--- src/rtl/uart_receiver_pkg.sv ---
// Shared UART definitions: receiver state encoding, frame width and default oversampling.
// Kept in a package so the transmitter side can reuse the same constants.
package uart_receiver_pkg;

  localparam int DATA_BITS          = 8;
  localparam int OVERSAMPLE_DEFAULT = 16;

  typedef enum logic [2:0] {
    ST_IDLE  = 3'd0,
    ST_START = 3'd1,
    ST_DATA  = 3'd2,
    ST_STOP  = 3'd3,
    ST_BREAK = 3'd4
  } rx_state_e;

endpackage

--- src/rtl/sync_2ff.sv ---
// Two-flop synchronizer for a single asynchronous level; 2 clk latency, no backpressure.
// Resets to 1 so an idle-high serial line never looks like a start bit out of reset.
module sync_2ff #(
  parameter logic RST_VAL = 1'b1
) (
  input  logic clk,
  input  logic rst,
  input  logic d,
  output logic q
);

  logic meta;

  always_ff @(posedge clk or posedge rst) begin
    if (rst) begin
      meta <= RST_VAL;
      q    <= RST_VAL;
    end else begin
      meta <= d;
      q    <= meta;
    end
  end

endmodule

--- src/rtl/uart_receiver.sv ---
// Oversampling 8N1 UART receiver; byte lands in rx_data 1 clk after the stop-bit sample.
// No backpressure: an unacknowledged byte is overwritten and overrun is flagged.
module uart_receiver
  import uart_receiver_pkg::*;
#(
  parameter int OVERSAMPLE = OVERSAMPLE_DEFAULT
) (
  input  logic       clk,
  input  logic       rst,
  input  logic       baud_tick,
  input  logic       rx,
  input  logic       rx_ack,
  output logic [7:0] rx_data,
  output logic       rx_valid,
  output logic       rx_busy,
  output logic       frame_err,
  output logic       overrun
);

  localparam int CW = $clog2(OVERSAMPLE);
  localparam int BW = $clog2(DATA_BITS);
  localparam logic [CW-1:0] HALF_M1  = CW'(OVERSAMPLE / 2 - 1);
  localparam logic [CW-1:0] FULL_M1  = CW'(OVERSAMPLE - 1);
  localparam logic [BW-1:0] LAST_BIT = BW'(DATA_BITS - 1);

  logic rx_s;

  rx_state_e              state, state_nxt;
  logic [CW-1:0]          cnt, cnt_nxt;
  logic [BW-1:0]          bit_idx, bit_nxt;
  logic [DATA_BITS-1:0]   shift, shift_nxt;
  logic                   commit_nxt, commit_vld;
  logic                   ferr_nxt;

  sync_2ff #(.RST_VAL(1'b1)) u_sync (
    .clk (clk),
    .rst (rst),
    .d   (rx),
    .q   (rx_s)
  );

  always_ff @(posedge clk or posedge rst) begin
    if (rst) begin
      state      <= ST_IDLE;
      cnt        <= '0;
      bit_idx    <= '0;
      shift      <= '0;
      commit_vld <= 1'b0;
      frame_err  <= 1'b0;
    end else begin
      state      <= state_nxt;
      cnt        <= cnt_nxt;
      bit_idx    <= bit_nxt;
      shift      <= shift_nxt;
      commit_vld <= commit_nxt;
      frame_err  <= ferr_nxt;
    end
  end

  always_comb begin
    state_nxt  = state;
    cnt_nxt    = cnt;
    bit_nxt    = bit_idx;
    shift_nxt  = shift;
    commit_nxt = 1'b0;
    ferr_nxt   = 1'b0;
    case (state)
      ST_IDLE: begin
        if (!rx_s) begin
          state_nxt = ST_START;
          cnt_nxt   = '0;
        end
      end
      ST_START: begin
        // Re-check the line mid start bit so short glitches are dropped silently.
        if (baud_tick) begin
          if (cnt == HALF_M1) begin
            cnt_nxt   = '0;
            bit_nxt   = '0;
            state_nxt = rx_s ? ST_IDLE : ST_DATA;
          end else begin
            cnt_nxt = cnt + CW'(1);
          end
        end
      end
      ST_DATA: begin
        if (baud_tick) begin
          if (cnt == FULL_M1) begin
            cnt_nxt   = '0;
            shift_nxt = {rx_s, shift[DATA_BITS-1:1]};
            if (bit_idx == LAST_BIT) begin
              state_nxt = ST_STOP;
            end else begin
              bit_nxt = bit_idx + BW'(1);
            end
          end else begin
            cnt_nxt = cnt + CW'(1);
          end
        end
      end
      ST_STOP: begin
        if (baud_tick) begin
          if (cnt == FULL_M1) begin
            cnt_nxt = '0;
            if (rx_s) begin
              commit_nxt = 1'b1;
              state_nxt  = ST_IDLE;
            end else begin
              ferr_nxt  = 1'b1;
              state_nxt = ST_BREAK;
            end
          end else begin
            cnt_nxt = cnt + CW'(1);
          end
        end
      end
      ST_BREAK: begin
        if (rx_s) state_nxt = ST_IDLE;
      end
      default: state_nxt = ST_IDLE;
    endcase
  end

  // Shift register is stable until the next frame's data bits, so it is read one clk late.
  always_ff @(posedge clk or posedge rst) begin
    if (rst) begin
      rx_data  <= '0;
      rx_valid <= 1'b0;
      overrun  <= 1'b0;
    end else if (commit_vld) begin
      rx_data  <= shift;
      rx_valid <= 1'b1;
      if (rx_valid && !rx_ack) overrun <= 1'b1;
    end else if (rx_ack && rx_valid) begin
      rx_valid <= 1'b0;
      overrun  <= 1'b0;
    end
  end

  assign rx_busy = (state != ST_IDLE);

endmodule

--- config.mk ---
export PLATFORM = ihp-sg13g2
export DESIGN_NAME = uart_receiver
export DESIGN_NICKNAME = d
export VERILOG_FILES = /design/src/rtl/uart_receiver_pkg.sv /design/src/rtl/sync_2ff.sv /design/src/rtl/uart_receiver.sv
export SDC_FILE = /design/constraint.sdc
export NUM_CORES = 1
export LEC_CHECK = 0
export BUFFER_PORTS_ARGS = -buffer_cell sg13g2_buf_2
export CAP_MARGIN = 20
export CORE_AREA = 20 20 89 92
export DETAILED_ROUTE_END_ITERATION = 6
export DIE_AREA = 0 0 109 112
export PLACE_DENSITY = 0.87
export SYNTH_ARGS = -nofsm -noshare
export SYNTH_HDL_FRONTEND = slang
export SYNTH_SLANG_ARGS = --single-unit
--- constraint.sdc ---
create_clock -name clk -period 1.9 [get_ports clk]
set_input_delay 0.38 -clock clk [delete_from_list [all_inputs] [get_ports clk]]
set_output_delay 0.38 -clock clk [all_outputs]
set_load 0.02 [all_outputs]
==> results.yml, run 1 <==
layout:
  drive_gt1_frac: 0.154
  n_fill_cell: 231
  nNetsFinal: 169
  n_antenna_cell: 0
  regArea_mm2: 0.00157
  utilization: 0.615
  multi_input_area_um2: 956
  syn2layout_area_growth_pct: 9.63
global_routing:
  gr-total-overflow: 0
  grt_use_total: 0.0473
  grt_start_max_net_pins: 9
  antenna_found_initial: 0
  grt_pass1_wl_mm: 6.10
  grt_pass1_vias: 1015
timing:
  tns_ns: 0
  slew_headroom: 0.891
  max_freq_mhz: 727
  clock_skew_ns: 0.00481
  fin_ws_ns: 0.525
  worst_pin_slew_ns: 0.272
  setup_violations: 0
  period_needed_ns: 1.37
  slew_violations: 0
  finalHoldViolCount: 0
  drv_fanout: 0
  whs_ns: 0.195
  fin_crit_sh: 0.723
  grt_setup_unrepaired: "no"
detailed_routing:
  vias_per_cell: 6.50
  wl_per_cell_um: 23.8
  drc_errors: 0
  via_count: 1053
  wirelength_mm: 3.86
  wl_metal4_um: 137
  maxUsedRoutingLayer: "Metal4"
  drtAntennaViolNets: 0
  wl_metal3_mm: 1.66
  drt-initial-drc-count: 68
  drt-metal2-wl_mm: 2.05
  dr.pass1.iters: 4
setup_path:
  end_kind: "primary output"
  crit_type: "reg2out"
  cp-start-kind: "register"
  worstPathCellList: "buf_1 > nor2_1 > nand2_1 > buf_2"
  crit_arrival_ns: 0.99
  worstPathMaxFanout: 8
  crit_path_max_incr_delay_ns: 0.24
  required_ns: 1.52
  slowest_stage: "dfrbpq_1"
synthesis:
  synth_cell_types: 24
  syn_inst: 132
  ys_seq_area_frac: 0.599
  synth.net_count: 137
  synth_warnings: 1
  syn_area_mm2: 0.00262
  synth.avg_cell_area_um2: 19.8
  synth-seq-cells: 32
run:
  cap_violations: 0
pwr:
  power.total_uw: 1650
  p_leak_uw: 0.128
  cellPowerDensity_mw_per_mm2: 574
  irDropWorstVdd_mv: 2.66
floorplan:
  die_width_um: 109
  core_area_mm2: 0.00467
  die_area_mm2: 0.0122
  fp.dieH_um: 112
  row_count: 18
  nWellTaps: 0
  io-pin-count: 17
  initial_core_util: 0.561
clocking:
  cts_resized: 0
  cts_made_buffers: 9
  cts_sinks: 32
  clock_latency_ns: 0.23
  cts_root_buffer: "buf_2"
  clkTransAtPathRegs_ns: 0.05
  cts_tree: "built"
  htree_levels: 3
  hold_buffers: 0
  clockBufferDepth: 2
  cts_setup_buffers: 0
status:
  outcome: "complete, no violations"
placed_design:
  routabilityCongestion: 0.500
  dpl_worst_slack_ns: 0.367
  hpwl_mm: 2.96
  port_buffers: 16
hold_path:
  min_path_type: "reg2reg"
[power by group]
group | internal (uW) | switching (uW)
logic | 133 | 143
registers | 1050 | 90.1
clock network | 92.5 | 136
total | 1280 | 369
[per-layer routing]
layer   vias up  GRT usage
Metal3       36     0.0741
Metal1      546          -
Metal5        -          0
Metal2      471      0.121
Metal4        0   0.000813
[placed cells by master, fill, tap and decap left out, types with 6 or more instances in the layout]
master    count
o21ai_1       9
dfrbpq_1     32
buf_1         9
inv_1        10
mux2_1       18
buf_2        25
nor2_1        9
a21oi_1       8
nor3_1        6
nand2_1      12
[worst paths after layout]
path	start	to	slack, ns	depth (start not counted)
min in group asynchronous	rst	bit_idx[1]	0.46	2
worst max register to register	cnt[1]	shift[1]	0.60	5
worst max-delay path	state[1]	rx_busy	0.53	4
worst min-delay path	u_sync.meta	u_sync.q	0.19	0
worst min register to register	u_sync.meta	u_sync.q	0.19	0
max in group asynchronous	rst	shift[1]	1.04	4
[synth_stat cells]
cell type | number | area (um^2)
dfrbpq_1 | 32 | 1570
mux2_1 | 18 | 327
nand2_1 | 12 | 87.1
inv_1 | 10 | 54.4
nor2_1 | 9 | 65.3
o21ai_1 | 9 | 81.6
a21oi_1 | 8 | 72.6
nor3_1 | 6 | 54.4
a21o_1 | 3 | 38.1
nand2b_1 | 3 | 27.2
nand3_1 | 3 | 27.2
a22oi_1 | 2 | 21.7
and4_1 | 2 | 29.0
buf_2 | 2 | 18.1
nand4_1 | 2 | 21.8
nor4_1 | 2 | 21.8
or2_1 | 2 | 18.1
a221oi_1 | 1 | 14.5
and2_1 | 1 | 9.07
and3_1 | 1 | 12.7
buf_1 | 1 | 7.26
buf_4 | 1 | 14.5
or3_1 | 1 | 12.7
xor2_1 | 1 | 14.5
[worst max-delay path, delay by kind of cell (launching register included)]
kind,cells,cell delay (ns)
buffers and inverters,2,0.26
and+or+nand+nor,2,0.26
DFF,1,0.24
[layout make-up]
type | instances | area share
Multi-Input combinational cell | 86 | 0.333
Clock buffer | 9 | 0.0284
Sequential cell | 32 | 0.546
Inverter | 10 | 0.0190
Timing Repair Buffer | 25 | 0.0733
[per-stage QoR]
stage / area (um^2) / cells
floorplan: 2620 / 132
detailed placement: 2790 / 153
global route: 2870 / 162
finish: 2870 / 162
CTS: 2870 / 162
global placement: 2790 / 153
[state kept, by name (all words and copies together) (netlist names)]
register	cells
frame_err	1
shift	8
u_sync.q	1
u_sync.meta	1
state	3
overrun	1
rx_valid	1
rx_data	8
bit_idx	3
cnt	4
commit_vld	1
[cells by family after synthesis]
| group | after synthesis | synth area share |
|---|---|---|
| simple gates | 44 | 0.148 |
| buf+inv | 14 | 0.0360 |
| flops | 32 | 0.599 |
| mux | 18 | 0.125 |
| xor+xnor | 1 | 0.00554 |
| compound gates | 23 | 0.0873 |
(Power assumes the default switching activity.)
==> run 2: changes to the inputs <==
CORE_AREA = 20 20 90 93   (was 20 20 89 92)
DIE_AREA = 0 0 110 113   (was 0 0 109 112)
PLACE_DENSITY = 0.85   (was 0.87)
clock period = 1.4 ns   (was 1.9 ns; I/O delays follow)
==> run 2 against run 1 <==
Final cell count is 0.62% higher. Clock power is 87% higher. First-iteration DRC count rose by 1.5%. Critical path depth unchanged. Via count down 0.85%. Routed wire length rose by 5.4%. Setup slack worse by 0.36 ns. Final area is 2.0% higher. Register-to-register slack worse by 0.41 ns. Critical path type unchanged.
==> results.yml, run 2 (same netlist as run 1, synthesis figures left out) <==
placed_design:
  hpwl_mm: 3.15
  routabilityCongestion: 0.485
  port_buffers: 16
pwr:
  p_leak_uw: 0.130
  irDropWorstVdd_mv: 4.32
  cellPowerDensity_mw_per_mm2: 810
detailed_routing:
  wirelength_mm: 4.06
  drt-initial-drc-count: 69
  wl_per_cell_um: 24.9
  drtAntennaViolNets: 0
  vias_per_cell: 6.40
  dr.pass1.iters: 4
  via_count: 1044
  drc_errors: 0
global_routing:
  antenna_found_initial: 0
  grt_pass1_vias: 1052
  grt_use_total: 0.0512
  grt_pass1_wl_mm: 6.74
  grt_start_max_net_pins: 9
  gr-total-overflow: 0
timing:
  period_needed_ns: 1.23
  worst_pin_slew_ns: 0.257
  slew_headroom: 0.897
  slew_violations: 0
  setup_violations: 0
  whs_ns: 0.172
  clock_skew_ns: 0.00479
  max_freq_mhz: 810
  grt_setup_unrepaired: "no"
  tns_ns: 0
  fin_crit_sh: 0.882
  finalHoldViolCount: 0
  drv_fanout: 0
layout:
  nNetsFinal: 170
  n_fill_cell: 232
  utilization: 0.618
  final_common_cell: "dfrbpq_1"
  syn2layout_area_growth_pct: 11.8
  largest_registers: "rx_data x8, shift x8, cnt x4"
  mostFrequentLayoutCells: "dfrbpq_1 (32), mux2_1 (18), buf_2 (16), nand2_1 (12)"
  n_antenna_cell: 0
  drive_gt1_frac: 0.153
clocking:
  htree_levels: 3
  clkTransAtPathRegs_ns: 0.04
  cts_root_buffer: "buf_4"
  cts_tree: "built"
  cts_made_buffers: 9
  clock_latency_ns: 0.21
  hold_buffers: 0
  cts_resized: 0
  cts_sinks: 32
  cts_setup_buffers: 0
  clockBufferDepth: 2
setup_path:
  reg2reg_slack_ns: 0.19
  worstSetupEndpoint: "rx_busy"
  r2r-end: "state[2]"
  ff2ff_path_depth: 6
  worstPathMaxFanout: 8
  slowest_stage: "dfrbpq_1"
  end_kind: "primary output"
  rr_startpoint: "state[1]"
  required_ns: 1.12
  crit_start: "state[1]"
  worstPathCellList: "buf_1 > nor2_1 > nand2_1 > buf_2"
  crit_type: "reg2out"
  crit_arrival_ns: 0.95
  cp-start-kind: "register"
  crit_path_max_incr_delay_ns: 0.23
floorplan:
  die_width_um: 110
  io-pin-count: 17
  fp.dieH_um: 113
  die_area_mm2: 0.0124
  initial_core_util: 0.553
  nWellTaps: 0
  core_area_mm2: 0.00474
  row_count: 18
hold_path:
  min_path_type: "in2reg"
run:
  cap_violations: 0
status:
  outcome: "complete, no violations"
run 2: how the worst min path moves through the flow:
stage | cells after the start | end | slack (ns) | from
6_report | 2 | u_sync.meta | 0.17 | rx
5_1_grt | 2 | u_sync.meta | 0.14 | rx
4_1_cts | 2 | u_sync.meta | 0.16 | rx
3_5_place_dp | 0 | u_sync.q | 0.19 | u_sync.meta
3_3_place_gp | 0 | u_sync.q | 0.19 | u_sync.meta
2_1_floorplan | 0 | u_sync.q | 0.18 | u_sync.meta
run 2: power breakdown:
part | total (uW) | internal [uW] | switching, uW
registers | 1560 | 1430 | 125
logic | 382 | 181 | 201
clock network | 429 | 234 | 194
total | 2370 | 1850 | 520
run 2: cell type report:
cell class / instances / area [um^2] / area share
Sequential cell: 32 / 1570 / 0.536
Timing Repair Buffer: 26 / 218 / 0.0744
Inverter: 10 / 54.4 / 0.0186
Multi-Input combinational cell: 86 / 956 / 0.327
Clock buffer: 9 / 131 / 0.0446
run 2: critical path, delay by kind of cell, from the launching register on:
kind | cells | cell delay (ns)
flip-flops | 1 | 0.23
AND/OR/NAND/NOR | 2 | 0.25
buffers and inverters | 2 | 0.27
run 2: layer usage:
metal / vias up / global-route usage / part of all wire / routed length (um)
Metal5: - / 0 / 0 / 0
Metal1: 551 / - / - / -
Metal2: 458 / 0.145 / 0.56 / 2280
Metal3: 35 / 0.0690 / 0.40 / 1640
Metal4: 0 / 0.00279 / 0.037 / 149
run 2: per-stage QoR:
| step | cells | cell area, um^2 | total power [uW] | setup WS, ns |
|---|---|---|---|---|
| 2_1_floorplan | 132 | 2620 | 1840 | 0.318 |
| 3_3_place_gp | 154 | 2800 | 1920 | 0.186 |
| 3_5_place_dp | 154 | 2800 | 1950 | 0.144 |
| 4_1_cts | 163 | 2930 | 2380 | 0.146 |
| 5_1_grt | 163 | 2930 | 2470 | 0.0702 |
| 6_report | 163 | 2930 | 2370 | 0.166 |
